`config.mk`:
```
export PLATFORM = ihp-sg13g2
export DESIGN_NAME = serdes_link_ctrl
export DESIGN_NICKNAME = d
export VERILOG_FILES = /design/src/rtl/serdes_ctrl_pkg.sv /design/src/rtl/serdes_word_checker.sv /design/src/rtl/serdes_link_ctrl.sv
export SDC_FILE = /design/constraint.sdc
export NUM_CORES = 1
export LEC_CHECK = 0
export BUFFER_PORTS_ARGS = -buffer_cell sg13g2_buf_2
export CAP_MARGIN = 25
export CORE_MARGIN = 20
export CORE_UTILIZATION = 48
export CTS_BUF_LIST = sg13g2_buf_8
export DETAILED_ROUTE_END_ITERATION = 10
export PLACE_DENSITY = 0.79
export SYNTH_ARGS = -nofsm -noshare
export SYNTH_HDL_FRONTEND = slang
export SYNTH_SLANG_ARGS = --single-unit
```
`constraint.sdc`:
```
create_clock -name clk_i -period 1.7 [get_ports clk_i]
set_clock_uncertainty 0.15 [all_clocks]
set_input_delay 0.17 -clock clk_i [delete_from_list [all_inputs] [get_ports clk_i]]
set_output_delay 0.17 -clock clk_i [all_outputs]
set_load 0.02 [all_outputs]
```
`src/rtl/serdes_ctrl_pkg.sv`:
```
// Shared definitions for the CC_SERDES bring-up sequencer and the TX pattern generators.
// Holds the state encoding, the alignment pattern and the K-character constants.
package serdes_ctrl_pkg;

    typedef enum logic [2:0] {
        ST_IDLE      = 3'd0,
        ST_PLL_RST   = 3'd1,
        ST_PLL_WAIT  = 3'd2,
        ST_TRX_RST   = 3'd3,
        ST_DONE_WAIT = 3'd4,
        ST_ALIGN     = 3'd5,
        ST_LINK_UP   = 3'd6,
        ST_FAULT     = 3'd7
    } state_e;

    localparam logic [7:0]  K28_5           = 8'hBC;
    localparam logic [15:0] ALIGN_WORD      = 16'hCAFE;
    localparam logic [23:0] PATTERN_DEFAULT = {ALIGN_WORD, K28_5};

    function automatic int unsigned max2(input int unsigned a, input int unsigned b);
        return (a > b) ? a : b;
    endfunction

endpackage

```
`src/rtl/serdes_word_checker.sv`:
```
// Classifies each RX word against the fixed TX pattern and keeps the good/bad run
// counters plus the saturating error count used by the link sequencer.
module serdes_word_checker
    import serdes_ctrl_pkg::*;
#(
    parameter logic [23:0] PATTERN    = PATTERN_DEFAULT,
    parameter int unsigned ALIGN_GOOD = 64,
    parameter int unsigned ERR_LIMIT  = 4
) (
    input  logic        clk_i,
    input  logic        rst_i,
    input  logic        align_en_i,
    input  logic        link_en_i,
    input  logic        err_clr_i,
    input  logic        tx_buf_err_i,
    input  logic        rx_buf_err_i,
    input  logic [23:0] rx_word_i,
    output logic        aligned_o,
    output logic        drop_o,
    output logic [15:0] err_cnt_o
);

    localparam int unsigned GOOD_W = $clog2(ALIGN_GOOD + 1);
    localparam int unsigned BAD_W  = $clog2(ERR_LIMIT + 1);
    localparam logic [GOOD_W-1:0] GOOD_LAST = GOOD_W'(ALIGN_GOOD - 1);
    localparam logic [BAD_W-1:0]  BAD_LAST  = BAD_W'(ERR_LIMIT - 1);

    logic              good_w;
    logic [GOOD_W-1:0] good_run_q, good_run_d;
    logic [BAD_W-1:0]  bad_run_q, bad_run_d;
    logic [15:0]       err_cnt_q, err_cnt_d, err_base;

    always_comb begin
        good_w = (rx_word_i == PATTERN) && !tx_buf_err_i && !rx_buf_err_i;

        // Run counters only live inside their own state; leaving it clears them.
        good_run_d = '0;
        if (align_en_i && good_w) begin
            good_run_d = (good_run_q == GOOD_LAST) ? good_run_q : good_run_q + GOOD_W'(1);
        end
        aligned_o = align_en_i && good_w && (good_run_q == GOOD_LAST);

        bad_run_d = '0;
        if (link_en_i && !good_w) begin
            bad_run_d = (bad_run_q == BAD_LAST) ? bad_run_q : bad_run_q + BAD_W'(1);
        end
        drop_o = link_en_i && !good_w && (bad_run_q == BAD_LAST);

        // A clear coinciding with a bad word leaves a count of one.
        err_base  = err_clr_i ? '0 : err_cnt_q;
        err_cnt_d = err_base;
        if (link_en_i && !good_w && (err_base != 16'hFFFF)) begin
            err_cnt_d = err_base + 16'd1;
        end
    end

    always_ff @(posedge clk_i or posedge rst_i) begin
        if (rst_i) begin
            good_run_q <= '0;
            bad_run_q  <= '0;
            err_cnt_q  <= '0;
        end else begin
            good_run_q <= good_run_d;
            bad_run_q  <= bad_run_d;
            err_cnt_q  <= err_cnt_d;
        end
    end

    assign err_cnt_o = err_cnt_q;

endmodule

```
`src/rtl/serdes_link_ctrl.sv`:
```
// Bring-up and supervision sequencer for one CC_SERDES lane: ordered PLL/TRX resets,
// reset-done wait, pattern alignment, link monitoring with bounded retries.
module serdes_link_ctrl
    import serdes_ctrl_pkg::*;
#(
    parameter int unsigned PLL_RST_CYCLES  = 16,
    parameter int unsigned PLL_LOCK_CYCLES = 1024,
    parameter int unsigned TRX_RST_CYCLES  = 16,
    parameter int unsigned DONE_TIMEOUT    = 4096,
    parameter int unsigned ALIGN_TIMEOUT   = 8192,
    parameter int unsigned ALIGN_GOOD      = 64,
    parameter int unsigned ERR_LIMIT       = 4,
    parameter int unsigned MAX_RETRIES     = 7,
    parameter logic [23:0] PATTERN         = PATTERN_DEFAULT
) (
    input  logic        clk_i,
    input  logic        rst_i,
    input  logic        enable_i,
    input  logic        restart_i,
    input  logic        err_clr_i,
    input  logic        tx_reset_done_i,
    input  logic        rx_reset_done_i,
    input  logic        tx_buf_err_i,
    input  logic        rx_buf_err_i,
    input  logic [63:0] rx_data_i,
    output logic        pll_rst_o,
    output logic        trx_rst_o,
    output logic        link_up_o,
    output logic        fault_o,
    output logic [2:0]  state_o,
    output logic [2:0]  retry_cnt_o,
    output logic [15:0] err_cnt_o
);

    localparam int unsigned TIMER_MAX = max2(max2(max2(PLL_RST_CYCLES, TRX_RST_CYCLES),
                                                  PLL_LOCK_CYCLES),
                                             max2(DONE_TIMEOUT, ALIGN_TIMEOUT));
    localparam int unsigned TIMER_W = $clog2(TIMER_MAX);
    localparam logic [TIMER_W-1:0] PLL_RST_LAST  = TIMER_W'(PLL_RST_CYCLES - 1);
    localparam logic [TIMER_W-1:0] PLL_LOCK_LAST = TIMER_W'(PLL_LOCK_CYCLES - 1);
    localparam logic [TIMER_W-1:0] TRX_RST_LAST  = TIMER_W'(TRX_RST_CYCLES - 1);
    localparam logic [TIMER_W-1:0] DONE_LAST     = TIMER_W'(DONE_TIMEOUT - 1);
    localparam logic [TIMER_W-1:0] ALIGN_LAST    = TIMER_W'(ALIGN_TIMEOUT - 1);
    localparam logic [2:0]         RETRY_MAX     = 3'(MAX_RETRIES);

    state_e             state_q, state_d;
    logic [TIMER_W-1:0] timer_q, timer_d;
    logic [2:0]         retry_q, retry_d;
    logic               pll_rst_q, pll_rst_d, trx_rst_q, trx_rst_d;
    logic               link_up_q, link_up_d, fault_q, fault_d;
    logic               fail, aligned, drop, both_done;
    logic               unused_rx_hi;

    assign unused_rx_hi = ^rx_data_i[63:24];
    assign both_done    = tx_reset_done_i && rx_reset_done_i;

    serdes_word_checker #(
        .PATTERN    (PATTERN),
        .ALIGN_GOOD (ALIGN_GOOD),
        .ERR_LIMIT  (ERR_LIMIT)
    ) u_checker (
        .clk_i        (clk_i),
        .rst_i        (rst_i),
        .align_en_i   (state_q == ST_ALIGN),
        .link_en_i    (state_q == ST_LINK_UP),
        .err_clr_i    (err_clr_i),
        .tx_buf_err_i (tx_buf_err_i),
        .rx_buf_err_i (rx_buf_err_i),
        .rx_word_i    (rx_data_i[23:0]),
        .aligned_o    (aligned),
        .drop_o       (drop),
        .err_cnt_o    (err_cnt_o)
    );

    always_comb begin
        state_d = state_q;
        retry_d = retry_q;
        fail    = 1'b0;
        if (!enable_i) begin
            state_d = ST_IDLE;
        end else begin
            // Success is tested before the timeout so a same-cycle done flag wins.
            unique case (state_q)
                ST_IDLE:      begin state_d = ST_PLL_RST; retry_d = '0; end
                ST_PLL_RST:   if (timer_q == PLL_RST_LAST)  state_d = ST_PLL_WAIT;
                ST_PLL_WAIT:  if (timer_q == PLL_LOCK_LAST) state_d = ST_TRX_RST;
                ST_TRX_RST:   if (timer_q == TRX_RST_LAST)  state_d = ST_DONE_WAIT;
                ST_DONE_WAIT: if (both_done) state_d = ST_ALIGN;
                              else if (timer_q == DONE_LAST) fail = 1'b1;
                ST_ALIGN:     if (aligned) state_d = ST_LINK_UP;
                              else if (timer_q == ALIGN_LAST) fail = 1'b1;
                ST_LINK_UP:   if (drop || !both_done) fail = 1'b1;
                ST_FAULT:     if (restart_i) begin state_d = ST_PLL_RST; retry_d = '0; end
                default:      state_d = ST_IDLE;
            endcase
            if (fail) begin
                if (retry_q == RETRY_MAX) begin
                    state_d = ST_FAULT;
                end else begin
                    retry_d = retry_q + 3'd1;
                    state_d = ST_PLL_RST;
                end
            end
        end

        if (state_d != state_q) begin
            timer_d = '0;
        end else begin
            timer_d = (timer_q == '1) ? timer_q : timer_q + TIMER_W'(1);
        end

        pll_rst_d = (state_d == ST_IDLE) || (state_d == ST_PLL_RST) || (state_d == ST_FAULT);
        trx_rst_d = !((state_d == ST_DONE_WAIT) || (state_d == ST_ALIGN) ||
                      (state_d == ST_LINK_UP));
        link_up_d = (state_d == ST_LINK_UP);
        fault_d   = (state_d == ST_FAULT);
    end

    always_ff @(posedge clk_i or posedge rst_i) begin
        if (rst_i) begin
            state_q   <= ST_IDLE;
            timer_q   <= '0;
            retry_q   <= '0;
            pll_rst_q <= 1'b1;
            trx_rst_q <= 1'b1;
            link_up_q <= 1'b0;
            fault_q   <= 1'b0;
        end else begin
            state_q   <= state_d;
            timer_q   <= timer_d;
            retry_q   <= retry_d;
            pll_rst_q <= pll_rst_d;
            trx_rst_q <= trx_rst_d;
            link_up_q <= link_up_d;
            fault_q   <= fault_d;
        end
    end

    assign state_o     = state_q;
    assign retry_cnt_o = retry_q;
    assign pll_rst_o   = pll_rst_q;
    assign trx_rst_o   = trx_rst_q;
    assign link_up_o   = link_up_q;
    assign fault_o     = fault_q;

endmodule

```
==> flow_summary.json, run 1 <==
{
  "crit_path_end_kind": "flop",
  "grt_pass1_vias": 2827,
  "slowest_stage": "and4_1",
  "syn_inst": 334,
  "htree_levels": 3,
  "fillCellCount": 483,
  "startpoint_type": "flop",
  "num_vias": 2885,
  "status": "finished, violations left",
  "place_congestion": 0.5914,
  "grt_usage": 0.07347,
  "viasPerCell": 6.048,
  "io_pins": 99,
  "wl_per_cell_um": 22.72,
  "dr.pass1.iters": 4,
  "max_slew_margin": 0.9037,
  "worst_slack_ns": -0.08902,
  "fp-row-count": 26,
  "min_period_ns": 1.789,
  "root_buffer": "buf_8",
  "drive_gt1_frac": 0.2453,
  "critPathKind": "reg -> reg",
  "rsz0062_at_grt": "true",
  "ys.flop_type": "dfrbpq_1",
  "hold_path_class": "in -> reg",
  "peakVddDrop_v": 0.003355,
  "cts.sinks": 49,
  "maxCapViolations": 0,
  "n_antenna_cell": 0,
  "ant_nets": 0,
  "power.density_mw_per_mm2": 370.4,
  "crit_arrival_ns": 1.67,
  "numPortBuffers": 58,
  "final_nets": 545,
  "fin_hold_ws_ns": 0.03186,
  "n_tap_cell": 0,
  "hold_viol": 0,
  "yosysSeqAreaShare": 0.4663,
  "ys_seq_elements": 49,
  "p_leak_uw": 0.2586,
  "tritoncts": "done",
  "clk_pin_slew_ns": 0.03,
  "synthToLayoutAreaGrowth_pct": 30.56,
  "place_ws_ns": -0.1765,
  "ys.warnings.count": 1,
  "drv_fanout": 0,
  "dp_hpwl_um": 8374,
  "dieHeight_um": 143.6,
  "synth_nets": 407,
  "gr-total-overflow": 0,
  "antenna_found_initial": 0,
  "clock.fmax_mhz": 559.0,
  "cts_made_buffers": 9,
  "synth.distinct_cells": 31,
  "slew_viol_final": 0,
  "violations": "setup timing",
  "start_util": 0.5075,
  "max_slew.worst_pin.slew_ns": 0.2415,
  "avgSynthCellArea_um2": 15.41,
  "synth_area_mm2": 0.005147,
  "dieArea_mm2": 0.02061,
  "period_share": 1.052,
  "grt_pass1_wl_um": 17060,
  "routed_wirelength_um": 10840,
  "cts_hold_buf": 0,
  "cpPeakStageDelay_ns": 0.21,
  "core_mm2": 0.01014,
  "drtIter0Drc": 156,
  "final_common_cell": "buf_2",
  "critPathRequiredTime_ns": 1.58,
  "clockBufferDepth": 2,
  "setup_viol_count_final": 12,
  "die_w_um": 143.6,
  "path_cells": "nor4_2 > and4_1 > mux2_1 > a221oi_1 > mux2_1 > nand4_1 > buf_4 > nor4_2",
  "critPathMaxFanout": 8,
  "finalSetupTns_ns": -0.6839,
  "grt_max_degree": 9,
  "clk_latency_ns": 0.17,
  "final_cell_mix": "buf_2, buf_1, dfrbpq_1, inv_1, nor2_1",
  "drc": 0
}
[report_power, final]
part           switching (uW)  total [uW]  internal (uW)
clock                     284         686            402
sequential               10.2        1610           1600
combinational             109         197           87.6
[cell families after synthesis]
group | count (synthesis) | synth area share
AOI/OAI and AO/OA | 52 | 0.09798
xor gates and xnor gates | 22 | 0.06204
buffers and inverters | 33 | 0.04124
DFF | 49 | 0.4663
muxes | 3 | 0.01057
and+or+nand+nor | 175 | 0.3218
[state kept, by name, indices dropped and copies added, names as in the netlist]
signal / cells
retry_cnt_o: 3
u_checker.good_run_q: 7
fault_o: 1
u_checker.err_cnt_o: 16
pll_rst_o: 1
link_up_o: 1
trx_rst_o: 1
timer_q: 13
u_checker.bad_run_q: 3
state_o: 3
[final cells by class]
cell class / instances / area (um^2) / share of cell area
clock buffer: 9 / 212.3 / 0.03159
sequential: 49 / 2406 / 0.3580
timing repair buffer: 138 / 1228 / 0.1828
inverter: 22 / 119.8 / 0.01782
multi-input combinational: 252 / 2716 / 0.4042
clock inverter: 7 / 38.10 / 0.005670
[what timing repair did]
action / CTS / global route
pin swaps: 11 / 17
endpoints found under the setup margin: 18 / 20
resized for setup: 20 / 14
setup buffers: 8 / 2
[worst paths after layout]
path | startpoint | endpoint | slack, ns | depth (start not counted)
worst min-delay path | err_clr_i | u_checker.err_cnt_o[4] | 0.03 | 2
max in group asynchronous | rst_i | u_checker.err_cnt_o[13] | 0.91 | 4
worst max register to register | timer_q[4] | timer_q[5] | -0.09 | 8
worst max-delay path | timer_q[4] | timer_q[5] | -0.09 | 8
worst min register to register | u_checker.bad_run_q[2] | u_checker.bad_run_q[2] | 0.15 | 2
min in group asynchronous | rst_i | u_checker.good_run_q[2] | 0.19 | 2
[per-layer routing]
layer	wire, um	track usage	up-vias
Metal4	479	0.002299	0
Metal5	0	0	-
Metal1	-	-	1501
Metal3	4683	0.1146	102
Metal2	5673	0.1855	1282
[through the flow]
stage                     instance area [um^2]  std cells    util  total power, uW
after floorplan                           5147        334       -             1711
after global placement                    6178        454  0.6091             1782
after detailed placement                  6178        454  0.6091             1789
after CTS                                 6624        476  0.6531             2499
after global routing                      6721        477  0.6626             2562
final                                     6721        477  0.6626             2489
[synthesized netlist by cell type (all sizes together) (3+ instances only)]
master,instances,share of area
nor4,15,0.034
a21o,4,0.0099
inv,22,0.023
nand2b,5,0.0088
xor2,18,0.051
dfrbpq,49,0.47
and3,5,0.012
nor3,16,0.028
mux2,3,0.011
buf,11,0.018
a21oi,24,0.044
xnor2,4,0.011
o21ai,22,0.039
nor2b,11,0.019
nand4,16,0.034
and4,11,0.031
nand3,23,0.041
nand2,27,0.038
and2,12,0.021
nor2,27,0.038
[worst max-delay path, delay by kind of cell, from the launching register on]
kind	cells	cell delay (ns)
AO/OA/AOI/OAI	1	0.19
buffers and inverters	1	0.14
AND/OR/NAND/NOR	4	0.64
multiplexers	2	0.34
flip-flops	1	0.18
(Power assumes the default switching activity.)
==> inputs of run 2 (changes only) <==
--- a/config.mk
+++ b/config.mk
@@ -14,4 +14,5 @@
 export PLACE_DENSITY = 0.79
 export SYNTH_ARGS = -nofsm -noshare
 export SYNTH_HDL_FRONTEND = slang
+export SYNTH_HIERARCHICAL = 1
 export SYNTH_SLANG_ARGS = --single-unit
==> run 2 against run 1 <==
Fmax fell by 9.7%. Critical path type is now in -> reg. Routed wire length grew 3.2%. Core utilization decreased by 0.84 points. The run still ends with setup timing unresolved. Register-to-register slack worse by 0.14 ns. Highest routed layer unchanged. Combinational power down 14%. Sequential share of layout area increased by 0.38 points. Non-clock buffer count grew 2. Die area is 0.28% higher.
==> flow_summary.json, run 2 <==
{
  "status": "finished, violations left",
  "violations": "setup timing",
  "grt_pass1_vias": 2756,
  "place_congestion": 0.5965,
  "worst_slack_ns": -0.2814,
  "hold_path_class": "in -> reg",
  "grt_max_degree": 9,
  "start_util": 0.5095,
  "antenna_found_initial": 0,
  "cts.sinks": 49,
  "ant_nets": 0,
  "final_nets": 551,
  "final_common_cell": "buf_1",
  "n_tap_cell": 0,
  "clk_latency_ns": 0.17,
  "hold_viol": 0,
  "max_slew_margin": 0.8598,
  "clockBufferDepth": 2,
  "core_mm2": 0.01014,
  "n_antenna_cell": 0,
  "wl_per_cell_um": 23.17,
  "numPortBuffers": 58,
  "power.density_mw_per_mm2": 373.9,
  "ys_seq_elements": 49,
  "synth_top_area_frac": 0.4646,
  "drv_fanout": 0,
  "slew_viol_final": 0,
  "final_area_mm2": 0.006635,
  "die_w_um": 143.8,
  "ys.warnings.count": 4,
  "fp-row-count": 26,
  "tritoncts": "done",
  "synth_area_mm2": 0.005167,
  "yosysSeqAreaShare": 0.4646,
  "largest_register_ffs": 16,
  "htree_levels": 3,
  "synth_area_leaders": "dfrbpq_1, nor2_1, mux2_1",
  "dp_hpwl_um": 8417,
  "maxCapViolations": 0,
  "startpoint_type": "input pin",
  "syn_inst": 337,
  "p_leak_uw": 0.2538,
  "place_ws_ns": -0.4392,
  "gr-total-overflow": 0,
  "final_cell_mix": "buf_1, buf_2, dfrbpq_1, nor2_1, inv_1",
  "yosys.area.top_type": "dfrbpq_1",
  "crit_path_end_kind": "flop",
  "fin_hold_ws_ns": 0.1026,
  "min_period_ns": 1.981,
  "placed_cell_area_mm2": 0.006158,
  "viasPerCell": 5.992,
  "max_slew.worst_pin.slew_ns": 0.3516,
  "yosysMostFrequentCell": "dfrbpq_1",
  "cts_hold_buf": 0,
  "critPathMaxFanout": 7,
  "dieHeight_um": 143.8,
  "clk_pin_slew_ns": 0.03,
  "dieArea_mm2": 0.02067,
  "num_vias": 2894,
  "clock.fmax_mhz": 504.7,
  "period_share": 1.166,
  "root_buffer": "buf_8",
  "cts_made_buffers": 9,
  "drive_gt1_frac": 0.2091,
  "grt_pass1_wl_um": 17300,
  "dr.pass1.iters": 4,
  "drc": 0,
  "io_pins": 99,
  "synth.distinct_cells": 32,
  "synthToLayoutAreaGrowth_pct": 28.41,
  "drtIter0Drc": 192,
  "avgSynthCellArea_um2": 15.33,
  "setup_viol_count_final": 20,
  "netlist_top_cells_count": "dfrbpq_1, nor2_1, inv_1",
  "crit_arrival_ns": 1.88,
  "critPathKind": "in -> reg",
  "finalNonFillerCells": 483,
  "r2r_setup_slack_ns": -0.23,
  "peakVddDrop_v": 0.004533,
  "routed_wirelength_um": 11190,
  "grt_usage": 0.07490,
  "ys.flop_type": "dfrbpq_1",
  "post-route-util": 0.6542,
  "placedCellCount": 458,
  "critPathRequiredTime_ns": 1.60,
  "synth_nets": 410,
  "rsz0062_at_grt": "true"
}
==> run 2: cell count changes after synthesis, moves of 5 or more <==
| cell | previous run | this run |
|---|---|---|
| or2_1 | 1 | 7 |
| nand3b_1 | 2 | 8 |
| and4_1 | 11 | 6 |
| nand4_1 | 16 | 11 |
| nand2b_1 | 5 | 13 |
| o21ai_1 | 22 | 15 |
| a21oi_1 | 22 | 13 |
| nor2_1 | 27 | 45 |
| mux2_1 | 3 | 12 |
| xor2_1 | 18 | 6 |
==> run 2: layout make-up <==
| cell class | instances | area, um^2 |
|---|---|---|
| repair buffers | 140 | 1230 |
| clock inverters | 7 | 38.10 |
| flip-flops and latches | 49 | 2400 |
| inverters | 25 | 136.1 |
| clock buffers | 9 | 212.3 |
| fillers | 519 | 3507 |
| multi-input cells | 253 | 2618 |
==> run 2: logic make-up (layout without fill, tap and decap cells) <==
logic type / Yosys count / count (layout) / share of synthesized area
compound gates: 34 / 34 / 0.06317
xor+xnor: 13 / 13 / 0.03652
buf+inv: 35 / 181 / 0.04600
flops: 49 / 49 / 0.4646
mux: 13 / 13 / 0.04600
simple gates: 193 / 193 / 0.3438
==> run 2: critical path, cell delays in order <==
cell,delay (ns)
buf_8,0.06
nand2b_1,0.09
nor4_2,0.14
and4_2,0.25
nand2_2,0.07
nor2_2,0.08
nor2b_1,0.05
a22oi_1,0.11
or4_1,0.15
nand4_1,0.18
a22oi_1,0.13
nand4_1,0.15
buf_4,0.13
buf_4,0.09
nor2_1,0.05
==> run 2: through the flow <==
step           total power (uW)  setup TNS [ns]
5_1_grt                    2556          -5.227
3_3_place_gp               1780          -5.883
3_5_place_dp               1788          -6.772
6_report                   2481          -3.752
2_1_floorplan              1711          -4.872
4_1_cts                    2489          -2.140
==> run 2: routing by layer <==
| metal | part of all wire | GRT usage | routed length [um] | vias to the layer above |
|---|---|---|---|---|
| Metal5 | 0 | 0 | 0 | - |
| Metal3 | 0.40 | 0.1066 | 4468 | 87 |
| Metal2 | 0.56 | 0.2049 | 6245 | 1311 |
| Metal1 | - | - | - | 1496 |
| Metal4 | 0.042 | 0 | 475 | 0 |
==> run 2: final timing paths <==
check,endpoint,cells past startpoint,start
max in group asynchronous,pll_rst_o,3,rst_i
min,state_o[0],3,enable_i
max reg2reg,timer_q[8],11,timer_q[7]
max,timer_q[8],15,rx_buf_err_i
min reg2reg,u_checker/bad_run_q[2],2,u_checker/bad_run_q[2]
min in group asynchronous,u_checker/bad_run_q[0],2,rst_i
==> run 2: what timing repair did <==
item                       in CTS  in global routing
cloned                          0                  0
pin swaps                       9                  6
setup buffers                  11                  4
gates resized for setup        13                 15
setup endpoints to repair      17                 21
==> run 2: where the power goes <==
group / total [uW] / switching, uW / internal [uW]
registers: 1620 / 17.5 / 1600
clock network: 694 / 292 / 402
logic: 170 / 90.4 / 79.9
==> inputs of run 3 (changes only) <==
--- a/config.mk
+++ b/config.mk
@@ -10,8 +10,10 @@
 export CORE_MARGIN = 20
 export CORE_UTILIZATION = 48
 export CTS_BUF_LIST = sg13g2_buf_8
+export CTS_CLUSTER_SIZE = 6
 export DETAILED_ROUTE_END_ITERATION = 10
 export PLACE_DENSITY = 0.79
+export REMOVE_ABC_BUFFERS = 1
 export SYNTH_ARGS = -nofsm -noshare
 export SYNTH_HDL_FRONTEND = slang
 export SYNTH_HIERARCHICAL = 1
==> run 3 against run 2 <==
The flow still finishes with violations (setup timing). First-iteration DRC count fell by 11%. Via count fell by 3.6%. Worst setup slack improved by 0.0010 ns. Critical path type unchanged. Critical endpoint is now timer_q[11].
==> flow_summary.json, run 3 (synthesized netlist as in run 2, its figures left out) <==
{
  "status": "finished, violations left",
  "violations": "setup timing",
  "dr.pass1.iters": 4,
  "numPortBuffers": 58,
  "finalPower_uw": 2478,
  "dp_hpwl_um": 8187,
  "root_buffer": "buf_8",
  "n_antenna_cell": 0,
  "hold_viol": 0,
  "clk_pin_slew_ns": 0.03,
  "dieHeight_um": 143.8,
  "slew_viol_final": 0,
  "period_share": 1.165,
  "worst_slack_ns": -0.2803,
  "antenna_found_initial": 0,
  "critPathKind": "in -> reg",
  "startpoint_type": "input pin",
  "critPathRequiredTime_ns": 1.57,
  "max_slew.worst_pin.slew_ns": 0.3383,
  "grt_usage": 0.07211,
  "place_congestion": 0.6066,
  "viasPerCell": 5.657,
  "num_vias": 2789,
  "drv_fanout": 0,
  "reg2reg_depth": 12,
  "start_util": 0.5095,
  "grt_pass1_vias": 2858,
  "final_cell_mix": "buf_1, buf_2, dfrbpq_1, nor2_1, inv_1",
  "whs_path_depth": 3,
  "clockBufferDepth": 2,
  "cts_made_buffers": 9,
  "routed_wirelength_um": 10640,
  "power.density_mw_per_mm2": 369.6,
  "grt_pass1_wl_um": 17060,
  "cts.sinks": 49,
  "drtIter0Drc": 171,
  "final_common_cell": "buf_1",
  "hold_path_class": "in -> reg",
  "worstHoldStart": "enable_i",
  "max_slew_margin": 0.8651,
  "place_ws_ns": -0.5232,
  "setup_viol_count_final": 20,
  "peakVddDrop_v": 0.003608,
  "rsz0062_at_grt": "true",
  "tritoncts": "done",
  "critPathMaxFanout": 6,
  "min_period_ns": 1.980,
  "cts_hold_buf": 0,
  "core_mm2": 0.01014,
  "p_leak_uw": 0.2518,
  "cpPeakStageDelay_ns": 0.23,
  "n_tap_cell": 0,
  "htree_levels": 3,
  "r2r_setup_slack_ns": -0.23,
  "crit_path_end_kind": "flop",
  "drive_gt1_frac": 0.2089,
  "dieArea_mm2": 0.02067,
  "fillCellCount": 506,
  "critPathBufInv": 3,
  "crit_arrival_ns": 1.85,
  "clock.fmax_mhz": 505.0,
  "maxCapViolations": 0,
  "clk_latency_ns": 0.17,
  "slowest_stage": "and4_2",
  "io_pins": 99,
  "drc": 0,
  "fp-row-count": 26,
  "synthToLayoutAreaGrowth_pct": 29.78,
  "ant_nets": 0,
  "wl_per_cell_um": 21.59,
  "hold_path_end": "retry_cnt_o[0]",
  "die_w_um": 143.8,
  "largest_register_ffs": 16,
  "gr-total-overflow": 0,
  "path_cells": "buf_8 > nand2b_1 > nor4_2 > and4_2 > nand2_2 > nor2_2 > nor2b_1 > a22oi_1 > or4_1 > buf_2 > nand3_1 > o21ai_1 > nand4_1 > buf_4 > a221oi_1",
  "grt_max_degree": 9,
  "crit_family": "simple AND/OR/NAND/NOR gates",
  "timing.rr.end": "timer_q[11]",
  "timing.rr.start": "u_checker/good_run_q[2]",
  "final_nets": 561
}
[run 3: area by class of cell]
| cell class | instances | area (um^2) | share of cell area |
|---|---|---|---|
| Timing Repair Buffer | 150 | 1305 | 0.1945 |
| Sequential cell | 49 | 2400 | 0.3580 |
| Inverter | 25 | 136.1 | 0.02029 |
| Multi-Input combinational cell | 253 | 2615 | 0.3899 |
| Clock buffer | 9 | 212.3 | 0.03166 |
| Clock inverter | 7 | 38.10 | 0.005682 |
[run 3: how the worst max path moves through the flow]
| stage | startpoint | to | slack [ns] | depth (start not counted) |
|---|---|---|---|---|
| 2_1_floorplan | rx_data_i[0] | timer_q[11] | -0.71 | 12 |
| 3_3_place_gp | rx_data_i[0] | timer_q[8] | -0.42 | 16 |
| 3_5_place_dp | rx_data_i[0] | timer_q[7] | -0.52 | 16 |
| 4_1_cts | rx_data_i[21] | timer_q[11] | -0.19 | 15 |
| 5_1_grt | rx_buf_err_i | timer_q[11] | -0.38 | 15 |
| 6_report | rx_buf_err_i | timer_q[11] | -0.28 | 15 |
[run 3: timing repair]
item	4_1_cts	5_1_grt
pin swaps	24	10
endpoints found under the hold margin	0	0
resized for setup	21	8
endpoints found under the setup margin	21	22
setup buffers	12	5
[run 3: where the power goes]
group          total (uW)  internal, uW  switching (uW)
Sequential           1610          1600            13.5
Clock                 682           402             281
Combinational         184          91.7            92.1
Total                2480          2090             386
[run 3: through the flow]
| stage | hold WS [ns] | instances | utilization | setup TNS [ns] | cell area (um^2) |
|---|---|---|---|---|---|
| CTS | 0.07899 | 491 | 0.6555 | -2.613 | 6648 |
| detailed placement | 0.1435 | 464 | 0.6109 | -9.206 | 6196 |
| global route | 0.08852 | 493 | 0.6612 | -6.427 | 6706 |
| floorplan | 0.1132 | 327 | - | -9.700 | 5066 |
| global placement | 0.1268 | 464 | 0.6109 | -7.391 | 6196 |
| finish | 0.09442 | 493 | 0.6612 | -4.202 | 6706 |
[run 3: worst min-delay path: cells and delay by family]
family | cells | cell delay (ns)
buf+inv | 1 | 0.10
compound gates | 2 | 0.11
[run 3: metal layers]
metal / up-vias / wire (um) / part of all wire / track usage
Metal4: 0 / 502 / 0.047 / 0.0002289
Metal3: 73 / 4541 / 0.43 / 0.1096
Metal1: 1515 / - / - / -
Metal5: - / 0 / 0 / 0
Metal2: 1201 / 5601 / 0.53 / 0.1880
